## src/rtl/demux1x4_stream_if.sv

```systemverilog
// ---------------------------------------------------------------------------
// demux1x4_stream_if
// Bundles the input beat handshake, the four output channels and the
// per-channel delivered-beat counters of demux1x4_stream.
//   slave  : the demultiplexer itself (accepts beats, drives channels)
//   master : the environment (producer + four consumers + counter readers)
// Signals:
//   valid_i/ready_o/data_i/sel_i  input beat handshake, payload, destination
//   y0_o..y3_o, y_valid_o         registered payload and valid per channel
//   y_ready_i                     per-channel consumer ready
//   cnt_clr_i                     synchronous clear of all counters
//   cnt0_o..cnt3_o                saturating delivered-beat counters
// ---------------------------------------------------------------------------
interface demux1x4_stream_if #(
    parameter int WIDTH = 8,
    parameter int CNT_W = 16
);
    logic             valid_i;
    logic             ready_o;
    logic [WIDTH-1:0] data_i;
    logic [1:0]       sel_i;
    logic [WIDTH-1:0] y0_o;
    logic [WIDTH-1:0] y1_o;
    logic [WIDTH-1:0] y2_o;
    logic [WIDTH-1:0] y3_o;
    logic [3:0]       y_valid_o;
    logic [3:0]       y_ready_i;
    logic             cnt_clr_i;
    logic [CNT_W-1:0] cnt0_o;
    logic [CNT_W-1:0] cnt1_o;
    logic [CNT_W-1:0] cnt2_o;
    logic [CNT_W-1:0] cnt3_o;

    modport slave (
        input  valid_i, data_i, sel_i, y_ready_i, cnt_clr_i,
        output ready_o, y0_o, y1_o, y2_o, y3_o, y_valid_o,
               cnt0_o, cnt1_o, cnt2_o, cnt3_o
    );

    modport master (
        output valid_i, data_i, sel_i, y_ready_i, cnt_clr_i,
        input  ready_o, y0_o, y1_o, y2_o, y3_o, y_valid_o,
               cnt0_o, cnt1_o, cnt2_o, cnt3_o
    );
endinterface

```

## src/rtl/demux1x4_stream.sv

```systemverilog
// ---------------------------------------------------------------------------
// demux1x4_stream
// 1-to-4 stream demultiplexer. One beat per cycle is accepted on the input
// handshake and routed by sel_i into one of four one-entry holding registers,
// each with its own valid/ready handshake and saturating delivered-beat
// counter. A stalled channel only blocks beats addressed to it.
// Ports:
//   clk_i    clock, all state updates on the rising edge
//   rst_n_i  synchronous active-low reset (also gates ready_o)
//   bus      demux1x4_stream_if.slave: input handshake, four output
//            channels, counter clear and counters
// ---------------------------------------------------------------------------
module demux1x4_stream #(
    parameter int WIDTH = 8,
    parameter int CNT_W = 16
) (
    input  logic                  clk_i,
    input  logic                  rst_n_i,
    demux1x4_stream_if.slave      bus
);

    localparam logic [CNT_W-1:0] CNT_MAX = '1;

    logic [3:0]       full_q;
    logic [3:0]       full_d;
    logic [WIDTH-1:0] data_q [4];
    logic [WIDTH-1:0] data_d [4];
    logic [CNT_W-1:0] cnt_q  [4];
    logic [CNT_W-1:0] cnt_d  [4];

    logic [3:0]       load;
    logic [3:0]       drain;
    logic             ready;
    logic             acc;

    function automatic logic [CNT_W-1:0] sat_inc(input logic [CNT_W-1:0] v);
        return (v == CNT_MAX) ? v : v + 1'b1;
    endfunction

    assign drain = full_q & bus.y_ready_i;

    // A channel can take a new beat if it is empty or is being drained in
    // this same cycle; only the addressed channel matters.
    assign ready = rst_n_i && (!full_q[bus.sel_i] || bus.y_ready_i[bus.sel_i]);
    assign acc   = bus.valid_i && ready;

    always_comb begin
        load   = '0;
        full_d = full_q;
        data_d = data_q;
        cnt_d  = cnt_q;
        for (int k = 0; k < 4; k++) begin
            load[k] = acc && (bus.sel_i == 2'(k));
            // Load wins over drain so a channel can sustain one beat/cycle.
            if (load[k]) begin
                full_d[k] = 1'b1;
                data_d[k] = bus.data_i;
            end else if (drain[k]) begin
                full_d[k] = 1'b0;
            end
            // Clear has priority over a same-cycle delivery count.
            if (bus.cnt_clr_i) begin
                cnt_d[k] = '0;
            end else if (drain[k]) begin
                cnt_d[k] = sat_inc(cnt_q[k]);
            end
        end
    end

    always_ff @(posedge clk_i) begin
        if (!rst_n_i) begin
            full_q <= '0;
            data_q <= '{default: '0};
            cnt_q  <= '{default: '0};
        end else begin
            full_q <= full_d;
            data_q <= data_d;
            cnt_q  <= cnt_d;
        end
    end

    assign bus.ready_o   = ready;
    assign bus.y_valid_o = full_q;
    assign bus.y0_o      = data_q[0];
    assign bus.y1_o      = data_q[1];
    assign bus.y2_o      = data_q[2];
    assign bus.y3_o      = data_q[3];
    assign bus.cnt0_o    = cnt_q[0];
    assign bus.cnt1_o    = cnt_q[1];
    assign bus.cnt2_o    = cnt_q[2];
    assign bus.cnt3_o    = cnt_q[3];

endmodule

```

## src/flat_wrapper.sv

```systemverilog
// flat-port wrapper written by rule: the top's interface ports become plain ports
module demux1x4_stream_flat 
#(
    parameter int WIDTH = 8,
    parameter int CNT_W = 16
)
  (clk_i, rst_n_i, bus_valid_i, bus_data_i, bus_sel_i, bus_y_ready_i, bus_cnt_clr_i, bus_ready_o, bus_y0_o, bus_y1_o, bus_y2_o, bus_y3_o, bus_y_valid_o, bus_cnt0_o, bus_cnt1_o, bus_cnt2_o, bus_cnt3_o);
  demux1x4_stream_if #(.WIDTH(WIDTH), .CNT_W(CNT_W)) bus_i ();
  input  logic clk_i;
  input  logic rst_n_i;
  input wire logic [$bits(bus_i.valid_i)-1:0] bus_valid_i;
  input wire logic [$bits(bus_i.data_i)-1:0] bus_data_i;
  input wire logic [$bits(bus_i.sel_i)-1:0] bus_sel_i;
  input wire logic [$bits(bus_i.y_ready_i)-1:0] bus_y_ready_i;
  input wire logic [$bits(bus_i.cnt_clr_i)-1:0] bus_cnt_clr_i;
  output wire logic [$bits(bus_i.ready_o)-1:0] bus_ready_o;
  output wire logic [$bits(bus_i.y0_o)-1:0] bus_y0_o;
  output wire logic [$bits(bus_i.y1_o)-1:0] bus_y1_o;
  output wire logic [$bits(bus_i.y2_o)-1:0] bus_y2_o;
  output wire logic [$bits(bus_i.y3_o)-1:0] bus_y3_o;
  output wire logic [$bits(bus_i.y_valid_o)-1:0] bus_y_valid_o;
  output wire logic [$bits(bus_i.cnt0_o)-1:0] bus_cnt0_o;
  output wire logic [$bits(bus_i.cnt1_o)-1:0] bus_cnt1_o;
  output wire logic [$bits(bus_i.cnt2_o)-1:0] bus_cnt2_o;
  output wire logic [$bits(bus_i.cnt3_o)-1:0] bus_cnt3_o;
  assign bus_i.valid_i = bus_valid_i;
  assign bus_i.data_i = bus_data_i;
  assign bus_i.sel_i = bus_sel_i;
  assign bus_i.y_ready_i = bus_y_ready_i;
  assign bus_i.cnt_clr_i = bus_cnt_clr_i;
  assign bus_ready_o = bus_i.ready_o;
  assign bus_y0_o = bus_i.y0_o;
  assign bus_y1_o = bus_i.y1_o;
  assign bus_y2_o = bus_i.y2_o;
  assign bus_y3_o = bus_i.y3_o;
  assign bus_y_valid_o = bus_i.y_valid_o;
  assign bus_cnt0_o = bus_i.cnt0_o;
  assign bus_cnt1_o = bus_i.cnt1_o;
  assign bus_cnt2_o = bus_i.cnt2_o;
  assign bus_cnt3_o = bus_i.cnt3_o;
  demux1x4_stream #(.WIDTH(WIDTH), .CNT_W(CNT_W)) u_core (.clk_i(clk_i), .rst_n_i(rst_n_i), .bus(bus_i));
endmodule
```

## config.mk

```make
export PLATFORM = asap7
export DESIGN_NAME = demux1x4_stream_flat
export DESIGN_NICKNAME = d
export VERILOG_FILES = /design/src/rtl/demux1x4_stream_if.sv /design/src/rtl/demux1x4_stream.sv /design/src/flat_wrapper.sv
export SDC_FILE = /design/constraint.sdc
export NUM_CORES = 1
export LEC_CHECK = 0
export BUFFER_PORTS_ARGS = -buffer_cell BUFx4_ASAP7_75t_R
export CAP_MARGIN = 20
export CORE_MARGIN = 1
export CORE_UTILIZATION = 59
export CORNER = TC
export DETAILED_ROUTE_END_ITERATION = 10
export PLACE_DENSITY = 0.95
export SETUP_SLACK_MARGIN = 15.0
export SLEW_MARGIN = 20
export SYNTH_ARGS = -nofsm -noshare
export SYNTH_HDL_FRONTEND = slang
export SYNTH_SLANG_ARGS = --single-unit
```

## constraint.sdc

```tcl
# times in ps, capacitances in fF
create_clock -name clk_i -period 980 [get_ports clk_i]
set_clock_uncertainty 15 [all_clocks]
set_input_delay 147 -clock clk_i [delete_from_list [all_inputs] [get_ports clk_i]]
set_output_delay 147 -clock clk_i [all_outputs]
set_load 0.5 [all_outputs]
```

## asap7_excerpts/config.mk

```make
# Excerpt of asap7/config.mk
# A value set with ?= is a default, which the design's own settings replace.
export DONT_USE_CELLS          = *x1p*_ASAP7* *xp*_ASAP7*
export DONT_USE_CELLS          += SDF* ICG*
export IO_PLACER_H             ?= M4
export IO_PLACER_V             ?= M5
export MIN_ROUTING_LAYER       ?= M2
export MIN_CLK_ROUTING_LAYER   ?= M4
export MAX_ROUTING_LAYER       ?= M7
```

## asap7_excerpts/tech.lef

```lef
# Excerpt of asap7/lef/asap7_tech_1x_201209.lef
LAYER M1
  TYPE ROUTING ;
  DIRECTION VERTICAL ;
  PITCH 0.036 ;
  WIDTH 0.018 ;
END M1
LAYER M2
  TYPE ROUTING ;
  DIRECTION HORIZONTAL ;
  WIDTH 0.018 ;
  PITCH 0.045 0.036 ;
END M2
LAYER M3
  TYPE ROUTING ;
  DIRECTION VERTICAL ;
  PITCH 0.036 ;
  WIDTH 0.018 ;
END M3
LAYER M4
  TYPE ROUTING ;
  DIRECTION HORIZONTAL ;
  PITCH 0.048 ;
  WIDTH 0.024 ;
END M4
LAYER M5
  TYPE ROUTING ;
  DIRECTION VERTICAL ;
  PITCH 0.048 ;
  WIDTH 0.024 ;
END M5
LAYER M6
  TYPE ROUTING ;
  DIRECTION HORIZONTAL ;
  PITCH 0.064 ;
  WIDTH 0.032 ;
END M6
LAYER M7
  TYPE ROUTING ;
  DIRECTION VERTICAL ;
  PITCH 0.064 ;
  WIDTH 0.032 ;
  TYPE ROUTING ;
  DIRECTION VERTICAL ;
END M7
# Excerpt of asap7/lef/asap7sc7p5t_28_R_1x_220121a.lef
SITE asap7sc7p5t
  CLASS CORE ;
  SIZE 0.054 BY 0.270 ;
END asap7sc7p5t
```

## asap7_excerpts/setRC.tcl

```tcl
# Excerpt of asap7/setRC.tcl
# kohm/um and fF/um, for estimates until the routed wires are extracted.
set_layer_rc -layer M2 -resistance 4.62311E-02 -capacitance 1.84542E-01
set_layer_rc -layer M3 -resistance 3.63251E-02 -capacitance 1.53955E-01
set_layer_rc -layer M4 -resistance 2.03083E-02 -capacitance 1.89434E-01
set_layer_rc -layer M5 -resistance 1.93005E-02 -capacitance 1.71593E-01
set_layer_rc -layer M6 -resistance 1.18619E-02 -capacitance 1.76146E-01
set_layer_rc -layer M7 -resistance 1.25311E-02 -capacitance 1.47030E-01
set_wire_rc -signal -resistance 3.23151E-02 -capacitance 1.73323E-01
set_wire_rc -clock -resistance 5.13971E-02 -capacitance 1.44549E-01
```

## asap7_excerpts/cells.lib

```liberty
/* Parts of the Liberty data used for synthesis and timing (excerpt, values as in the source).
   Cells: for some kinds of gate, the type with the most total area after synthesis. Some cells of
   the worst setup path after synthesis are included. Delay tables are given for some arcs of that
   path. Where several tables fit an arc's edges, the slowest sets its delay; tables that set no
   delay on this path are left out. Units and nominal conditions, the same in each file, are given
   once. Other cells, attributes and tables are omitted. */
/* asap7/lib/NLDM/asap7sc7p5t_AO_RVT_TT_nldm_211120.lib.gz */
library (asap7sc7p5t_AO_RVT_TT_nldm_211120) {
  delay_model : table_lookup;
  capacitive_load_unit (1,ff);
  leakage_power_unit : "1pW";
  time_unit : "1ps";
  voltage_unit : "1V";
  nom_temperature : 25;
  nom_voltage : 0.7;
  operating_conditions (PVT_0P7V_25C) {
    process : 1;
    temperature : 25;
    voltage : 0.7;
  }
  cell (AO21x1_ASAP7_75t_R) {
    area : 0.08748;
    leakage_power () {
      value : 121.333;
    }
    pin (Y) {
      direction : output;
      function : "(A1 * A2) + (B)";
    }
    pin (A1) {
      direction : input;
      capacitance : 0.556025;
      rise_capacitance : 0.556025;
      fall_capacitance : 0.547479;
    }
    pin (A2) {
      direction : input;
      capacitance : 0.57002;
      rise_capacitance : 0.57002;
      fall_capacitance : 0.56961;
    }
    pin (B) {
      direction : input;
      capacitance : 0.570737;
      rise_capacitance : 0.56451;
      fall_capacitance : 0.570737;
    }
  }
}
/* asap7/lib/NLDM/asap7sc7p5t_INVBUF_RVT_TT_nldm_220122.lib.gz */
library (asap7sc7p5t_INVBUF_RVT_TT_nldm_211120) {
  lu_table_template (delay_template_7x7_x1) {
    variable_1 : input_net_transition;
    variable_2 : total_output_net_capacitance;
  }
  cell (BUFx2_ASAP7_75t_R) {
    area : 0.0729;
    pin (Y) {
      direction : output;
      function : "A";
      timing () {
        related_pin : "A";
        timing_sense : positive_unate;
        timing_type : combinational;
        cell_fall (delay_template_7x7_x1) {
          index_1 ("5, 10, 20, 40, 80, 160, 320");
          index_2 ("1.44, 2.88, 5.76, 11.52, 23.04, 46.08, 92.16");
          values ( \
            "18.469, 21.5177, 26.7805, 36.4587, 55.2937, 92.8053, 167.651", \
            "20.1543, 23.2247, 28.4881, 38.1668, 57.0363, 94.5265, 169.396", \
            "23.8343, 26.8191, 32.0155, 41.7962, 60.6564, 98.2173, 173.081", \
            "30.2713, 33.4216, 38.7057, 48.4234, 67.1997, 104.667, 179.54", \
            "39.1506, 42.5447, 48.1008, 57.9234, 76.8625, 114.324, 189.127", \
            "51.4428, 55.2048, 61.1634, 71.2342, 90.1515, 127.804, 202.553", \
            "67.8243, 72.1925, 78.8022, 89.4095, 108.375, 145.638, 220.33" \
          );
        }
      }
    }
    pin (A) {
      direction : input;
      capacitance : 0.534279;
      rise_capacitance : 0.534279;
      fall_capacitance : 0.53423;
    }
  }
  cell (INVx1_ASAP7_75t_R) {
    area : 0.04374;
    leakage_power () {
      value : 51.1588;
    }
    pin (Y) {
      direction : output;
      function : "!A";
    }
    pin (A) {
      direction : input;
      capacitance : 0.619928;
      rise_capacitance : 0.619928;
      fall_capacitance : 0.619647;
    }
  }
}
/* asap7/lib/NLDM/asap7sc7p5t_OA_RVT_TT_nldm_211120.lib.gz */
library (asap7sc7p5t_OA_RVT_TT_nldm_211120) {
  lu_table_template (delay_template_7x7_x1) {
    variable_1 : input_net_transition;
    variable_2 : total_output_net_capacitance;
  }
  cell (OA211x2_ASAP7_75t_R) {
    area : 0.11664;
    pin (Y) {
      direction : output;
      function : "(A1 * B * C) + (A2 * B * C)";
      timing () {
        related_pin : "C";
        timing_sense : positive_unate;
        timing_type : combinational;
        when : "(A1 * A2 * B)";
        cell_fall (delay_template_7x7_x1) {
          index_1 ("5, 10, 20, 40, 80, 160, 320");
          index_2 ("1.44, 2.88, 5.76, 11.52, 23.04, 46.08, 92.16");
          values ( \
            "37.0058, 41.0607, 47.5157, 58.1901, 77.7215, 115.512, 190.652", \
            "38.6479, 42.7264, 49.1665, 59.8445, 79.4002, 117.215, 192.336", \
            "42.104, 46.1781, 52.5883, 63.3702, 82.926, 120.724, 195.861", \
            "49.774, 53.8421, 60.2916, 71.0875, 90.6308, 128.458, 203.58", \
            "64.0913, 68.2256, 74.6866, 85.4773, 104.973, 142.811, 217.838", \
            "86.499, 91.0953, 98.195, 109.334, 129.061, 166.855, 241.953", \
            "118.42, 123.889, 131.769, 143.737, 163.894, 201.632, 276.585" \
          );
        }
      }
    }
    pin (A1) {
      direction : input;
      capacitance : 0.488092;
      rise_capacitance : 0.483123;
      fall_capacitance : 0.488092;
    }
    pin (A2) {
      direction : input;
      capacitance : 0.516908;
      rise_capacitance : 0.516651;
      fall_capacitance : 0.516908;
    }
    pin (B) {
      direction : input;
      capacitance : 0.393812;
      rise_capacitance : 0.393812;
      fall_capacitance : 0.387549;
    }
    pin (C) {
      direction : input;
      capacitance : 0.404454;
      rise_capacitance : 0.404454;
      fall_capacitance : 0.395856;
    }
  }
}
/* asap7/lib/NLDM/asap7sc7p5t_SEQ_RVT_TT_nldm_220123.lib */
library (asap7sc7p5t_SEQ_RVT_TT_nldm_220123) {
  cell (DFFHQNx1_ASAP7_75t_R) {
    area : 0.2916;
    leakage_power () {
      value : 229.737;
    }
    pin (QN) {
      direction : output;
      function : "IQN";
    }
    pin (CLK) {
      direction : input;
      capacitance : 0.474736;
      rise_capacitance : 0.474467;
      fall_capacitance : 0.474736;
    }
    pin (D) {
      direction : input;
      capacitance : 0.558822;
      rise_capacitance : 0.558822;
      fall_capacitance : 0.555706;
    }
    ff (IQN,IQNN) {
      clocked_on : "CLK";
      next_state : "!D";
    }
  }
}
/* asap7/lib/NLDM/asap7sc7p5t_SIMPLE_RVT_TT_nldm_211120.lib.gz */
library (asap7sc7p5t_SIMPLE_RVT_TT_nldm_211120) {
  cell (AND3x1_ASAP7_75t_R) {
    area : 0.08748;
    leakage_power () {
      value : 100.76;
    }
    pin (Y) {
      direction : output;
      function : "(A * B * C)";
    }
    pin (A) {
      direction : input;
      capacitance : 0.589755;
      rise_capacitance : 0.589102;
      fall_capacitance : 0.589755;
    }
    pin (B) {
      direction : input;
      capacitance : 0.553015;
      rise_capacitance : 0.553015;
      fall_capacitance : 0.541101;
    }
    pin (C) {
      direction : input;
      capacitance : 0.55229;
      rise_capacitance : 0.55229;
      fall_capacitance : 0.539277;
    }
  }
}
```

Yosys cells after proc, flatten, opt, wreduce, memory -nomap -nowiden --
Cells that the tools add are included.
Operators by class: $lt $le $gt $ge 1, add/sub/neg operators 4, equal/unequal tests 7, reduce and logical (&&, ||, !) cells 18, muxes and demuxes 12, bitwise gates (word level) 6
Operators with widths (count):
- adder 16 x 1 -> 16 bit (second input constant) | 4
- equality test 16 bit (second input constant) | 4
- two-way mux 1 bit | 10
- AND reduction 2 bit | 4
- nonzero test 2 bit | 4
- logical AND 1 bit | 6
- inverter 1 bit | 5
- bitwise AND 4 bit | 1
- binary-select mux 1 bit (select 2 bit) | 2
- equality test 2 bit (second input constant) | 2
- < comparator 2 x 3 -> 1 bit (second input constant) | 1
- equality test 2 x 1 -> 1 bit (second input constant) | 1
- logical NOT 2 bit | 1
- OR reduction 2 bit | 1
- logical NOT 1 bit | 1
- logical OR 1 bit | 1
Storage, ports and cells: output and inout port bits 101, logic and storage cells 60, bits of input ports 18, register bits 100

Logic depth before layout (Yosys ltp) --
depth in word-level cells 8, depth in mapped cells 8

Worst setup path after synthesis --
No wires, ideal clock.
kind input to output, start in rst_n_i, end out bus_ready_o, cell stages on the path 3, buffers on the path 2, path slack 574.1 ps, data arrival time 243.9 ps, path through BUFx2 > BUFx2 > OA211x2
On the way: longest elaborated chain between the ends 1
RTL lines:
- start: declaration | line flat_wrapper.sv:10 | input logic rst_n_i;
- logical AND 1 bit | line demux1x4_stream.sv:44 | assign ready = rst_n_i && (!full_q[bus.sel_i] || bus.y_ready_i[bus.sel_i]);
- end: declaration | line flat_wrapper.sv:16 | output wire logic [$bits(bus_i.ready_o)-1:0] bus_ready_o;
Every way passes these cells.

Worst setup path in the final report --
start in bus_sel_i[1], end out bus_ready_o
On the way: longest elaborated chain between the ends 5, elaborated cells between the ends (all ways) 7, classes of those cells mux (4); reduce/logical (3)
RTL lines:
- start: declaration | line flat_wrapper.sv:13 | input wire logic [$bits(bus_i.sel_i)-1:0] bus_sel_i;
- binary-select mux 1 bit (select 2 bit) | line demux1x4_stream.sv:44
- two-way mux 1 bit (not written as such) | line demux1x4_stream.sv:44
- logical NOT 1 bit | line demux1x4_stream.sv:44
- logical OR 1 bit (*) | line demux1x4_stream.sv:44
- logical AND 1 bit (*) | line demux1x4_stream.sv:44
Mark *: on every way between the ends. The rest lies on a longest branch, timed or not. The select of a mux whose other input is x is not followed.

Use of the excerpt's cells after synthesis --
Cells by type:
- DFFHQNx1 | count 100, area of all instances 29.160 um2
- AND3x1 | count 58, area of all instances 5.074 um2
- INVx1 | count 113, area of all instances 4.943 um2
- AO21x1 | count 48, area of all instances 4.199 um2
- OA211x2 | count 11, area of all instances 1.283 um2
- BUFx2 | count 17, area of all instances 1.239 um2
- other types (16) | count 201, area of all instances 21.185 um2
- all cells | count 548, area of all instances 67.083 um2

Worst setup path after synthesis, arc by arc --
No wires, ideal clock.
Launch: kind input to output, arrival at the input port 147.0 ps
Arc by arc:
- BUFx2 | pins A -> Y, edges fall -> fall, input transition 0.0 ps, load 5.39 fF, cell delay 24.4 ps
- BUFx2 | pins A -> Y, edges fall -> fall, input transition 22.4 ps, load 5.36 fF, cell delay 32.1 ps
- OA211x2 | pins C -> Y, edges fall -> fall, input transition 22.5 ps, load 0.50 fF, cell delay 40.4 ps
At the end point: data arrival time 243.9 ps, required time 818.0 ps, path slack 574.1 ps

==> tab_implementation.tex <==
\begin{tabular}{lr}
\hline
Metric & Value \\
\hline
\multicolumn{2}{l}{\textbf{Global routing}} \\
Leftover overflow at the end of global routing & 0 \\
Via count of the first global-routing pass & 4782 \\
Overall global routing resource usage & 0.101 \\
Wire length of the first global-routing pass & about 2.2 mm \\
Largest net degree at the start of global routing & between 50 and 60 \\
\multicolumn{2}{l}{\textbf{Logic synthesis}} \\
Flip-flop and latch count after synthesis & 100 \\
Count of mapped cells out of synthesis & 548 \\
Synthesized net count & approximately 570 \\
Dominant cell type by area after synthesis & DFFHQNx1\_ASAP7\_75t\_R \\
Area share of the leading cell type in the synthesized netlist & 0.435 \\
Cell types with the largest area share after synthesis & DFFHQNx1\_ASAP7\_75t\_R 43\%, AND3x1\_ASAP7\_75t\_R 7.6\%, INVx1\_ASAP7\_75t\_R 7.4\%, AO21x1\_ASAP7\_75t\_R 6.3\%, OAI21x1\_ASAP7\_75t\_R 4.5\% \\
Mean post-synth cell area & approximately 0.12 µm² \\
Mapped Area & roughly 67 µm² \\
Synth Warn \# & 1 \\
Count of cell types in the netlist & 22 \\
Sequential fraction of the synthesis area & 0.435 \\
\multicolumn{2}{l}{\textbf{Setup path}} \\
Category of cells accounting for the largest share of critical-path delay & compound AO/OA/AOI/OAI gates \\
Levels on crit path & 5 \\
WP data required & about 820 ps \\
Cells on worst reg2reg path & 5 \\
Largest fanout on the critical path & 6 \\
CP Buf/Inv Count & 2 \\
Worst Setup End Kind & output pin \\
Startpoint Class & primary input \\
Library cell appearing most often on the critical path & BUFx4\_ASAP7\_75t\_R \\
Cell breakdown of the critical path & BUFx4, OR3x1, AO21x1, OA211x2, BUFx4 \\
Critical-path top delay cell & OA211x2\_ASAP7\_75t\_R \\
Kind of critical path & primary input to output pin \\
Delay of the slowest cell on the worst path & about 34 ps \\
Data arrival, critical path & 285 ps \\
\multicolumn{2}{l}{\textbf{Place}} \\
Area after detailed placement & $\sim$80 µm² \\
HPWL Detailed & just over 1 mm \\
Port buffer count & roughly 120 \\
Post-Place Worst Slack & approximately 530 ps \\
Routability congestion estimate & 0.558 \\
\multicolumn{2}{l}{\textbf{Power and ir drop}} \\
Clock share of power & 0.338 \\
Combinational share of power & 0.064 \\
Leakage Power & roughly 86 nW \\
Switching pwr & around 0.000053 W \\
Cell area power density & $\sim$2500 nW/µm² \\
Worst ir drop on vdd & $\sim$1.4 mV \\
Switching fraction of total power & 0.258 \\
Sequential group share of total power & 0.598 \\
Cell internal pwr & $\sim$0.00015 W \\
\multicolumn{2}{l}{\textbf{Floorplanning}} \\
Initial core utilization & 0.602 \\
Io pins & $\sim$120 \\
Core region area & between 100 and 150 µm² \\
Die Area & around 160 µm² \\
DIE WIDTH & roughly 13 µm \\
Number of rows created at floorplan & 39 \\
Height of the die & 12.7 µm \\
\multicolumn{2}{l}{\textbf{Clock network}} \\
Clock buffers created by TritonCTS & 9 \\
Reg clk slew, reported paths & approximately 52 ps \\
Buffer depth of the longest clock path & 2 \\
Cell at the root of the clock tree & BUFx2\_ASAP7\_75t\_R \\
Post-CTS setup buffers & 0 \\
Cts-stage hold buffer count & 0 \\
Clock Latency Late Sink & roughly 73 ps \\
Post-CTS sizing & 0 \\
Clock tree from TritonCTS & done \\
Sinks on Clock Net & 100 \\
CTS HTree Levels & 3 \\
\multicolumn{2}{l}{\textbf{Route}} \\
Remaining design rule violation count & 0 \\
Sum of routed wire segments on M2 & 468 µm \\
Detail Route M3 WL & approximately 650 µm \\
Wire length per cell after detailed routing & around 1.8 µm \\
Number of DRC markers in iteration 0 & about 120 \\
Number of nets with antenna violations after detailed routing & 0 \\
Total length of routed wires & approximately 1.3 mm \\
1st-pass router iterations & 4 \\
M4 routed WL & between 150 and 200 µm \\
Overall via count from detail\_route & just over 5000 \\
Vias per cell & 6.85 \\
\multicolumn{2}{l}{\textbf{Final layout}} \\
Final-stage net count & 677 \\
Layout-stage area growth over the synthesis result & 22.6\% \\
Share of layout cells above drive strength 1 & 0.298 \\
N\_diodes & 0 \\
Design Area, Final & 82.2 µm² \\
\multicolumn{2}{l}{\textbf{STA}} \\
Final setup violation count & 0 \\
Final number of hold-violating endpoints & 0 \\
Final period util & 0.456 \\
Minimum clock period after layout & about 450 ps \\
Pin slew with the least headroom to its limit & around 210 ps \\
Fmax & approximately 2200 MHz \\
RSZ-0062 raised after global routing & false \\
Total negative setup slack & 0 ps \\
Count of final max-slew check failures & 0 \\
Relative slew margins & 0.344 \\
Worst path setup slack after routing & approximately 530 ps \\
\multicolumn{2}{l}{\textbf{Hold path}} \\
Hold Path Class & register to register \\
Hold Path Depth & 1 \\
\multicolumn{2}{l}{\textbf{Flow run}} \\
Max-capacitance violation count & 0 \\
\multicolumn{2}{l}{\textbf{Status}} \\
Status & completed \\
\hline
\end{tabular}
[cells in the mapped netlist (all sizes together)]
master	n
NOR3	6
OR3	28
OR5	13
NAND2	25
BUF	18
OA211	11
NOR2	14
XNOR2	17
AND3	59
OAI21	26
AND2	18
OR2	10
AOI21	9
AND4	1
AO21	48
OR4	23
AND5	2
DFFHQN	100
INV	113
OA21	7
[sequential cells by signal, indices dropped and copies added, names as in the netlist]
| register | flops |
|---|---|
| u_core.bus.cnt1_o | 16 |
| u_core.bus.y1_o | 8 |
| u_core.bus.y3_o | 8 |
| u_core.bus.y_valid_o | 4 |
| u_core.bus.cnt3_o | 16 |
| u_core.bus.cnt0_o | 16 |
| u_core.bus.y2_o | 8 |
| u_core.bus.y0_o | 8 |
| u_core.bus.cnt2_o | 16 |
[layer usage]
layer / up-vias / global-route usage / share of wire
M4: 71 / 0.0422 / 0.12
M5: 2 / 0.0319 / 0.035
M7: - / 0 / 0
M1: 2036 / - / -
M6: 0 / 0 / 0
M2: 2609 / 0.224 / 0.35
M3: 363 / 0.197 / 0.49
[final timing paths]
check	startpoint	end	slack, ps
min reg2reg	u_core.bus.cnt2_o[15]	u_core.bus.cnt2_o[15]	41
max	bus_sel_i[1]	bus_ready_o	533
max reg2reg	u_core.bus.cnt0_o[0]	u_core.bus.cnt0_o[15]	628
min	u_core.bus.cnt2_o[15]	u_core.bus.cnt2_o[15]	41
[placed cells by master, fill, tap and decap left out]
cell,n
BUFx4_ASAP7_75t_R,118
INVx1_ASAP7_75t_R,113
DFFHQNx1_ASAP7_75t_R,100
AND3x1_ASAP7_75t_R,58
AO21x1_ASAP7_75t_R,48
OR3x1_ASAP7_75t_R,28
OAI21x1_ASAP7_75t_R,26
NAND2x1_ASAP7_75t_R,25
OR4x1_ASAP7_75t_R,23
AND2x2_ASAP7_75t_R,18
XNOR2x2_ASAP7_75t_R,17
NOR2x1_ASAP7_75t_R,14
OR5x1_ASAP7_75t_R,13
OA211x2_ASAP7_75t_R,11
OR2x2_ASAP7_75t_R,10
AOI21x1_ASAP7_75t_R,9
BUFx2_ASAP7_75t_R,9
OA21x2_ASAP7_75t_R,7
NOR3x1_ASAP7_75t_R,6
INVx5_ASAP7_75t_R,3
AND5x1_ASAP7_75t_R,2
AND4x1_ASAP7_75t_R,1
AND3x2_ASAP7_75t_R,1
CKINVDCx5p33_ASAP7_75t_R,1
INVx3_ASAP7_75t_R,1
BUFx24_ASAP7_75t_R,1
CKINVDCx6p67_ASAP7_75t_R,1
[power groups by stage]
| stage | logic, W | clock network (W) | registers [W] |
|---|---|---|---|
| finish | 0.0000131 | 0.0000691 | 0.000122 |
| global route | 0.0000138 | 0.0000723 | 0.000123 |
| CTS | 0.0000131 | 0.0000693 | 0.000122 |
| detailed placement | 0.0000130 | 0 | 0.000128 |
| global placement | 0.0000129 | 0 | 0.000128 |
| floorplan | 0.00000712 | 0 | 0.000128 |
[per-stage QoR]
stage / cells / utilization / hold WS [ps] / total power, W
floorplan: 548 / - / 38.8 / 0.000135
global placement: 726 / 0.718 / 40.7 / 0.000141
detailed placement: 726 / 0.718 / 42.2 / 0.000141
CTS: 742 / 0.738 / 40.9 / 0.000205
global route: 742 / 0.738 / 42.9 / 0.000209
finish: 742 / 0.738 / 40.9 / 0.000205
[layout make-up]
type                            instances  area, µm²
Multi-Input combinational cell        317       31.7
Fill cell                             512       29.2
Sequential cell                       100       29.2
Timing Repair Buffer                  118       12.0
Inverter                              113       4.94
Tap cell                               78       2.27
Clock buffer                           10       1.09
Clock inverter                          6       1.05
[kinds of logic after synthesis]
| logic type | count (synthesis) | share of synthesized area |
|---|---|---|
| flops | 100 | 0.435 |
| compound gates | 101 | 0.153 |
| xor+xnor | 17 | 0.0406 |
| simple gates | 199 | 0.278 |
| buf+inv | 131 | 0.0935 |
Power figures use the tool's default switching activity.
